### src/rtl/riscv_pkg.sv
// Shared fetch-side constants and types.
// Imported by the fetch stage and its next-PC generator.
package riscv_pkg;

  localparam int INST_WIDTH = 32;
  localparam int PC_WIDTH   = 15;
  localparam int PC_INCR    = 4;

  typedef enum logic [1:0] {
    FETCH_BOOT = 2'd0,
    FETCH_RUN  = 2'd1,
    FETCH_TRAP = 2'd2
  } fetch_state_e;

  function automatic logic
    pc_misaligned(input logic [1:0] lsb);
    return |lsb;
  endfunction

endpackage

### src/rtl/riscv_ifetch_pcgen.sv
// Next-PC selection (hold / +4 / redirect) and
// redirect-target alignment check.
module riscv_ifetch_pcgen #(
  parameter int PC_WIDTH = riscv_pkg::PC_WIDTH
) (
  input  logic [PC_WIDTH-1:0] pc_i,
  input  logic                redir_i,
  input  logic [PC_WIDTH-1:0] redir_pc_i,
  input  logic                advance_i,
  output logic [PC_WIDTH-1:0] next_pc_o,
  output logic                misalign_o
);

  import riscv_pkg::*;

  logic take_redir;
  logic [PC_WIDTH-1:0] pc_inc;

  assign misalign_o = pc_misaligned(redir_pc_i[1:0]);
  assign take_redir = redir_i & ~misalign_o;
  // Wraps modulo 2^PC_WIDTH by construction.
  assign pc_inc = pc_i + PC_WIDTH'(PC_INCR);

  always_comb begin
    next_pc_o = pc_i;
    unique case (1'b1)
      take_redir: next_pc_o = redir_pc_i;
      advance_i:  next_pc_o = pc_inc;
      default:    next_pc_o = pc_i;
    endcase
  end

endmodule

### src/rtl/riscv_ifetch.sv
// Instruction fetch stage: owns the PC, drives imem,
// and holds the IF/ID register with valid/ready toward decode.
module riscv_ifetch #(
  parameter int INST_WIDTH = riscv_pkg::INST_WIDTH,
  parameter int PC_WIDTH   = riscv_pkg::PC_WIDTH,
  parameter logic [PC_WIDTH-1:0] RESET_PC = '0
) (
  input  logic                  clk,
  input  logic                  reset,
  output logic [PC_WIDTH-1:0]   imem_pc,
  input  logic [INST_WIDTH-1:0] imem_inst,
  input  logic                  redir_valid,
  input  logic [PC_WIDTH-1:0]   redir_pc,
  input  logic                  id_ready,
  output logic                  if_valid,
  output logic [INST_WIDTH-1:0] if_inst,
  output logic [PC_WIDTH-1:0]   if_pc,
  output logic                  trap,
  output logic [PC_WIDTH-1:0]   trap_pc
);

  import riscv_pkg::*;

  localparam logic BOOT_MISALIGN =
    pc_misaligned(RESET_PC[1:0]);

  fetch_state_e          state_q;
  logic [PC_WIDTH-1:0]   pc_q;
  logic [PC_WIDTH-1:0]   pc_d;
  logic [PC_WIDTH-1:0]   if_pc_q;
  logic [PC_WIDTH-1:0]   trap_pc_q;
  logic [INST_WIDTH-1:0] if_inst_q;
  logic                  if_valid_q;
  logic                  trap_q;

  logic in_run;
  logic redir;
  logic advance;
  logic misalign;

  assign in_run  = (state_q == FETCH_RUN);
  assign redir   = in_run & redir_valid;
  // Redirect beats both capture and stall.
  assign advance = in_run & ~redir_valid &
                   (~if_valid_q | id_ready);

  riscv_ifetch_pcgen #(
    .PC_WIDTH(PC_WIDTH)
  ) u_pcgen (
    .pc_i      (pc_q),
    .redir_i   (redir),
    .redir_pc_i(redir_pc),
    .advance_i (advance),
    .next_pc_o (pc_d),
    .misalign_o(misalign)
  );

  always_ff @(posedge clk or negedge reset) begin
    if (!reset) begin
      state_q    <= FETCH_BOOT;
      pc_q       <= RESET_PC;
      if_valid_q <= 1'b0;
      if_inst_q  <= '0;
      if_pc_q    <= '0;
      trap_q     <= 1'b0;
      trap_pc_q  <= '0;
    end else begin
      unique case (state_q)
        FETCH_BOOT: begin
          if (BOOT_MISALIGN) begin
            state_q   <= FETCH_TRAP;
            trap_q    <= 1'b1;
            trap_pc_q <= RESET_PC;
          end else begin
            state_q <= FETCH_RUN;
          end
        end
        FETCH_RUN: begin
          pc_q <= pc_d;
          if (redir && misalign) begin
            state_q    <= FETCH_TRAP;
            trap_q     <= 1'b1;
            trap_pc_q  <= redir_pc;
            if_valid_q <= 1'b0;
          end else if (redir) begin
            if_valid_q <= 1'b0;
          end else if (advance) begin
            if_inst_q  <= imem_inst;
            if_pc_q    <= pc_q;
            if_valid_q <= 1'b1;
          end
        end
        FETCH_TRAP: begin
          if_valid_q <= 1'b0;
        end
        default: begin
          state_q    <= FETCH_TRAP;
          trap_q     <= 1'b1;
          if_valid_q <= 1'b0;
        end
      endcase
    end
  end

  assign imem_pc  = pc_q;
  assign if_valid = if_valid_q;
  assign if_inst  = if_inst_q;
  assign if_pc    = if_pc_q;
  assign trap     = trap_q;
  assign trap_pc  = trap_pc_q;

endmodule
### config.mk
export PLATFORM = asap7
export DESIGN_NAME = riscv_ifetch
export DESIGN_NICKNAME = d
export VERILOG_FILES = /design/src/rtl/riscv_pkg.sv /design/src/rtl/riscv_ifetch_pcgen.sv /design/src/rtl/riscv_ifetch.sv
export SDC_FILE = /design/constraint.sdc
export NUM_CORES = 1
export LEC_CHECK = 0
export ABC_AREA = 1
export BUFFER_PORTS_ARGS = -buffer_cell BUFx2_ASAP7_75t_R
export CORE_AREA = 1.2 1.2 11.9 12.1
export CORNER = TC
export DETAILED_ROUTE_END_ITERATION = 16
export DIE_AREA = 0 0 13.1 13.3
export MAX_ROUTING_LAYER = M5
export PLACE_DENSITY_LB_ADDON = 0.12
export SYNTH_ARGS = -nofsm -noshare
export SYNTH_HDL_FRONTEND = slang
export SYNTH_SLANG_ARGS = --single-unit
### constraint.sdc
# times in ps, capacitances in fF
create_clock -name clk -period 340 [get_ports clk]
set_clock_uncertainty 15 [all_clocks]
set_input_delay 34 -clock clk [delete_from_list [all_inputs] [get_ports clk]]
set_output_delay 34 -clock clk [all_outputs]
set_load 2 [all_outputs]
==> summary.md, run 1 <==
| Metric | Value |
|---|---|
| Outcome | finished clean |
| Maxcap violations | 0 |
| Slowest cell delay on critical path | 83 ps |
| Layout area overhead | 40.0% |
| CP delay by family, top | simple AND/OR/NAND/NOR gates |
| Final Max Slew Viols | 0 |
| Area leader, netlist | DFFASRHQNx1 |
| Row count | 39 |
| Max clock buf depth | 2 |
| CP max stage cell | DFFASRHQNx1 |
| Cts bufs inserted | 9 |
| Synth Register Bits | 81 |
| R2R depth | 6 |
| Reg2Reg Capture Point | imem_pc[2]$_DFFE_PN0P_ |
| I/O Buffers | approximately 130 |
| R2r setup slk | ~2.6 ps |
| Routed WL | 1.30 mm |
| Die Height | around 13 microns |
| Setup violators final | 0 |
| Final Net Count | 779 |
| Commonest non-fill, non-tap cell in the layout | BUFx2 |
| Crit Path Max Fanout | 94 |
| Reg power frac | a little over two fifths |
| Initial Util | 52.4% |
| Share of cells above drive strength 1 | a little under two fifths |
| Switch Pwr | between 500 and 600 uW |
| Vias in the first global route | around 4.5k |
| Worst skew pair latency | approximately 64 ps |
| Final Hold Viols | 0 |
| Sequential fraction of the synthesis area | about 52% |
| ANT nets after route | 0 |
| RePlAce Congestion | approximately 0.63 |
| Synth unique cells | 25 |
| Worst Path Buf+Inv | 1 |
| Number of DRC markers in iteration 0 | 130 |
| Area contributors post-synth | DFFASRHQNx1 52%, NOR2x1 12%, AO21x1 9.4%, INVx1 6.9%, AOI21x1 4.8% |
| Part of the power in combinational logic | 45.3% |
| Total congestion overflow | 0 |
| Total power | 1.43 mW |
| Sw frac | around 38% |
| Setup TNS | 0 ps |
| Hold WC Path Type | in -> async |
| WP data arrival | ~380 ps |
| Yosys top cell area share | approximately 52% |
| Max_slew headroom | 49.8% |
| Sink Count | just over 80 |
| Post-DP HPWL | slightly below 900 microns |
| Most frequent cells in the layout | 228 x BUFx2, 92 x INVx1, 83 x NOR2x1, 81 x DFFASRHQNx1, 81 x TIEHIx1 |
| Htree depth | 3 |
| Boundary pin count | between 100 and 150 |
| Syn_area_per_cell | ~0.14 sq um |
| R2r startpoint | state_q[1]$_DFFE_PN0P_ |
| Core Footprint | between 100 and 150 sq um |
| Startpoint types | flop |
| Total Routing Usage GR | between 10% and 20% |
| DR DRC count | 0 |
| Reg clk slew, reported paths | around 24 ps |
| Clk pwr share | between 10% and 20% |
| Cells after synthesis | around 420 |
| Dpl ws | approximately 42 ps |
| Vias | roughly 4.6k |
| FMAX | 2960 MHz |
| First-pass GRT wire length | 2.11 mm |
| CTS tree | done |
| Avg Vias per Cell | roughly 5.6 |
| Period minus WS final | 337 ps |
| P_int | just under 900 uW |
| Period utilization | 99.2% |
| Yosys warns | 1 |
| PwrDens | 17400 nW/um^2 |
| First-pass DRT Iterations | 4 |
| Wirelength per Cell | between 1.5 and 2 microns |
| # Post-CTS Setup Buffers | 0 |
| Critical path, cell by cell | NAND2x2, NOR2x2, BUFx24, NAND2x1, OAI21x1, AO21x1 |
| RSZ-0062 raised after global routing | false |
| # diodes | 0 |
| Worst EP required | approximately 380 ps |
| Post-Syn Area | 58.7 sq um |
| Die width | 13.1 microns |
| Setup WS post-layout | between 2 and 3 ps |
| P_leak | ~54 nW |
| Critical path class | reg -> reg |
| Root Driver | BUFx4 |
| CP endpoint kind | flop |
| Largest net degree at the start of global routing | between 90 and 100 |
| Maximum VDD drop | 9.05 mV |
| Tightest Pin Transition | between 150 and 200 ps |
| DIE AREA | approximately 170 sq um |
==> cell families after synthesis <==
kind of cell	synth area share [%]
AO/OA/AOI/OAI	19.1
XOR/XNOR	0.273
AND/OR/NAND/NOR	18.5
buffers and inverters	9.80
other	0.0745
flip-flops	52.3
==> power groups by stage <==
stage	clock network, mW	registers, mW	logic, mW
2_1_floorplan	0	0.591	0.430
3_3_place_gp	0	0.601	0.624
3_5_place_dp	0	0.604	0.630
4_1_cts	0.191	0.596	0.651
5_1_grt	0.199	0.606	0.686
6_report	0.187	0.596	0.648
==> cells in the mapped netlist, drive strengths merged <==
| cell | instances |
|---|---|
| INV | 95 |
| NOR2 | 85 |
| DFFASRHQN | 81 |
| AO21 | 63 |
| AOI21 | 24 |
| NAND2 | 19 |
| BUF | 16 |
| OAI21 | 13 |
| OA21 | 8 |
| AND2 | 5 |
| NOR3 | 4 |
| NAND3 | 2 |
| OAI22 | 2 |
| AND3 | 1 |
| AO32 | 1 |
| AOI22 | 1 |
| TIEHI | 1 |
| XOR2 | 1 |
==> routing by layer <==
metal | vias up | track usage [%] | wire length, microns
M1 | 1812 | - | -
M2 | 2386 | 19.7 | 449
M3 | 271 | 19.2 | 649
M4 | 82 | 3.07 | 121
M5 | 0 | 3.71 | 77
M6 | 0 | - | 0
M7 | - | - | 0
==> what timing repair did <==
| action | in CTS | in global routing |
|---|---|---|
| endpoints found under the hold margin | 144 | 0 |
| endpoints found under the setup margin | 0 | 0 |
| gates resized for setup | 0 | 0 |
| hold buffers | 97 | 0 |
==> registers in the layout, summed over array words and instances, names as in the netlist <==
register	count
trap	1
if_pc	15
trap_pc	15
if_inst	32
state_q	2
if_valid	1
imem_pc	15
==> through the flow <==
| step | instance area, sq um | hold WS, ps | util [%] | cells |
|---|---|---|---|---|
| finish | 82.2 | 2.79 | 73.4 | 811 |
| global route | 82.2 | 1.08 | 73.4 | 811 |
| CTS | 82.2 | 5.27 | 73.4 | 811 |
| detailed placement | 73.3 | 43.9 | 65.4 | 698 |
| global placement | 73.3 | 43.3 | 65.4 | 698 |
| floorplan | 62.2 | -2.16 | - | 502 |
==> layout make-up <==
| type | instances | area, sq um |
|---|---|---|
| Tie cell | 81 | 3.54 |
| Clock buffer | 15 | 1.79 |
| Sequential cell | 81 | 30.7 |
| Fill cell | 626 | 29.8 |
| Clock inverter | 1 | 0.0729 |
| Timing Repair Buffer | 231 | 17.4 |
| Inverter | 95 | 4.23 |
| Tap cell | 78 | 2.27 |
| Multi-Input combinational cell | 229 | 22.2 |
==> worst reg2reg max path: cells and delay by family, from the launching register on <==
| kind | cells | stage delay, ps |
|---|---|---|
| DFF | 1 | 83 |
| and+or+nand+nor | 3 | 158 |
| AOI/OAI and AO/OA | 2 | 42 |
| buffers and inverters | 1 | 34 |
==> worst max path at each step <==
stage | startpoint | endpoint | slack (ps) | cells past startpoint
3_3_place_gp | state_q[1]$_DFFE_PN0P_ | imem_pc[10]$_DFFE_PN0P_ | 55 | 6
4_1_cts | state_q[1]$_DFFE_PN0P_ | imem_pc[10]$_DFFE_PN0P_ | 42 | 6
3_5_place_dp | state_q[1]$_DFFE_PN0P_ | imem_pc[10]$_DFFE_PN0P_ | 42 | 6
6_report | state_q[1]$_DFFE_PN0P_ | imem_pc[2]$_DFFE_PN0P_ | 3 | 6
5_1_grt | state_q[1]$_DFFE_PN0P_ | imem_pc[2]$_DFFE_PN0P_ | 9 | 6
2_1_floorplan | imem_pc[6]$_DFFE_PN0P_ | imem_pc[9]$_DFFE_PN0P_ | 82 | 6
Power figures use the tool's default switching activity.
==> run 2: changes to the inputs <==
--- a/config.mk
+++ b/config.mk
@@ -7,10 +7,11 @@
 export LEC_CHECK = 0
 export ABC_AREA = 1
 export BUFFER_PORTS_ARGS = -buffer_cell BUFx2_ASAP7_75t_R
-export CORE_AREA = 1.2 1.2 11.9 12.1
+export CORE_AREA = 1 1 11.7 11.9
 export CORNER = TC
 export DETAILED_ROUTE_END_ITERATION = 16
-export DIE_AREA = 0 0 13.1 13.3
+export DIE_AREA = 0 0 12.7 12.9
+export GPL_TIMING_DRIVEN = 0
 export MAX_ROUTING_LAYER = M5
 export PLACE_DENSITY_LB_ADDON = 0.12
 export SYNTH_ARGS = -nofsm -noshare
==> run 2 against run 1 <==
Effect of this change:
- sequential share of layout area down 0.57 points
- non-clock buffer count up 14
- combinational power about the same
- largest power group unchanged
- critical endpoint is now imem_pc[4]$_DFFE_PN0P_
- first-iteration DRC count up 24%
- register-to-register slack better by 52 ps
- clock power about the same
- cell count up 2.0%
- clock-buffer cell count unchanged
==> summary.md, run 2 (synthesized netlist as in run 1, its figures left out) <==
| Metric | Value |
|---|---|
| Non-Filler Instances | 827 |
| First-pass DRT Iterations | 3 |
| Avg Vias per Cell | around 5.7 |
| Cts bufs inserted | 9 |
| Sink Count | 81 |
| Maxcap violations | 0 |
| Placed cells | between 700 and 800 |
| Boundary pin count | 130 |
| R2R depth | 6 |
| Outcome | finished clean |
| Die width | approximately 13 microns |
| Commonest non-fill, non-tap cell in the layout | BUFx2 |
| Initial Util | approximately half |
| Maximum VDD drop | ~8.8 mV |
| Part of the power in combinational logic | around 45% |
| Max clock buf depth | 2 |
| Vias | roughly 4.7k |
| P_leak | approximately 56 nW |
| Most frequent cells in the layout | 238 x BUFx2, 92 x INVx1, 83 x NOR2x1, 81 x DFFASRHQNx1, 81 x TIEHIx1 |
| Hold WC Path Type | in -> reg |
| Hold Path Stages | 5 |
| PwrDens | ~17000 nW/um^2 |
| P_int | 892 uW |
| CTS tree | done |
| Share of cells above drive strength 1 | 37.9% |
| CP endpoint kind | flop |
| # diodes | 0 |
| First-pass GRT wire length | 2.18 mm |
| Max_slew headroom | around 49% |
| Root Driver | BUFx4 |
| Period minus WS final | ~290 ps |
| Number of DRC markers in iteration 0 | between 150 and 200 |
| Post-DP HPWL | around 940 microns |
| RSZ-0062 raised after global routing | false |
| Sw frac | a little under two fifths |
| Total congestion overflow | 0 |
| Layout area overhead | 42.2% |
| Worst skew pair latency | approximately 63 ps |
| DIE AREA | ~160 sq um |
| Tightest Pin Transition | around 160 ps |
| WP data arrival | ~320 ps |
| DR DRC count | 0 |
| Vias in the first global route | 4682 |
| Fin Hold WS | a little over 6 ps |
| Final Hold Viols | 0 |
| Routed WL | approximately 1.3 mm |
| I/O Buffers | 129 |
| Setup TNS | 0 ps |
| Htree depth | 3 |
| Switch Pwr | 544 uW |
| Final Net Count | 793 |
| Crit Path Max Fanout | 10 |
| Clk pwr share | roughly an eighth |
| Core Footprint | roughly 110 sq um |
| Wirelength per Cell | between 1.5 and 2 microns |
| Period utilization | around 84% |
| Startpoint types | flop |
| Post-CTS Resized | 0 |
| Reg clk slew, reported paths | 24 ps |
| Largest net degree at the start of global routing | 45 |
| Row count | 40 |
| Die Height | 12.9 microns |
| Reg power frac | 41.5% |
| Critical path class | reg -> reg |
| FMAX | about 3500 MHz |
| Total Routing Usage GR | 13.2% |
| Core Util, Final | 72.7% |
| Max reg flops | 32 |
| ANT nets after route | 0 |
| Worst EP required | between 300 and 400 ps |
| Setup violators final | 0 |
| RePlAce Congestion | roughly 0.58 |
| Final Max Slew Viols | 0 |
| # fillers | approximately 630 |
==> run 2: what timing repair did <==
action                                 CTS  global route
endpoints found under the hold margin   99             0
hold buffers                            99             0
setup buffers                            0             0
==> run 2: per-stage QoR <==
step	power [mW]	cell area, sq um	setup slack (ps)
after floorplan	1.02	62.2	82.3
after global placement	1.23	74.0	65.4
after detailed placement	1.24	74.4	61.1
after CTS	1.44	83.5	54.9
after global routing	1.49	83.5	46.9
final	1.44	83.5	54.2
==> run 2: layout make-up <==
| cell class | count | area, sq um | share of cell area, % |
|---|---|---|---|
| clock inverter | 1 | 0.0729 | 0.0873 |
| clock buffer | 15 | 1.79 | 2.15 |
| sequential | 81 | 30.7 | 36.8 |
| buffer | 16 | 1.53 | 1.83 |
| inverter | 95 | 4.23 | 5.06 |
| multi-input combinational | 229 | 22.2 | 26.6 |
| tie | 81 | 3.54 | 4.24 |
| tap | 80 | 2.33 | 2.79 |
| timing repair buffer | 229 | 17.1 | 20.4 |
==> run 2: power by group through the flow <==
| stage | registers (mW) | logic (mW) | clock network [mW] |
|---|---|---|---|
| final | 0.596 | 0.650 | 0.190 |
| after CTS | 0.596 | 0.653 | 0.191 |
| after detailed placement | 0.604 | 0.631 | 0 |
| after global routing | 0.605 | 0.686 | 0.199 |
| after floorplan | 0.591 | 0.430 | 0 |
| after global placement | 0.602 | 0.624 | 0 |
==> run 2: per-layer routing <==
layer	wire length [microns]	track usage [%]	up-vias
M1	-	-	1840
M2	467	22.4	2507
M3	658	20.8	299
M7	0	-	-
M5	85	4.49	0
M4	102	2.12	93
M6	0	-	0
==> run 2: final timing paths <==
check / startpoint / to / slack, ps
setup / recovery: state_q[1]$_DFFE_PN0P_ / imem_pc[4]$_DFFE_PN0P_ / 54
hold / removal: redir_pc[14] / imem_pc[14]$_DFFE_PN0P_ / 6
setup reg to reg: state_q[1]$_DFFE_PN0P_ / imem_pc[4]$_DFFE_PN0P_ / 54
hold reg to reg: if_pc[10]$_DFFE_PN0P_ / if_pc[10]$_DFFE_PN0P_ / 43
max in group asynchronous: reset / if_inst[30]$_DFFE_PN0P_ / 223
min in group asynchronous: reset / if_inst[5]$_DFFE_PN0P_ / 14
==> run 2: worst max-delay path, stage by stage, from the launching register on <==
cell and delay, ps:
DFFASRHQNx1 82, NAND2x2 40, NOR2x2 29, BUFx6f 29
BUFx6f 26, AOI22x1 17, OA21x2 24
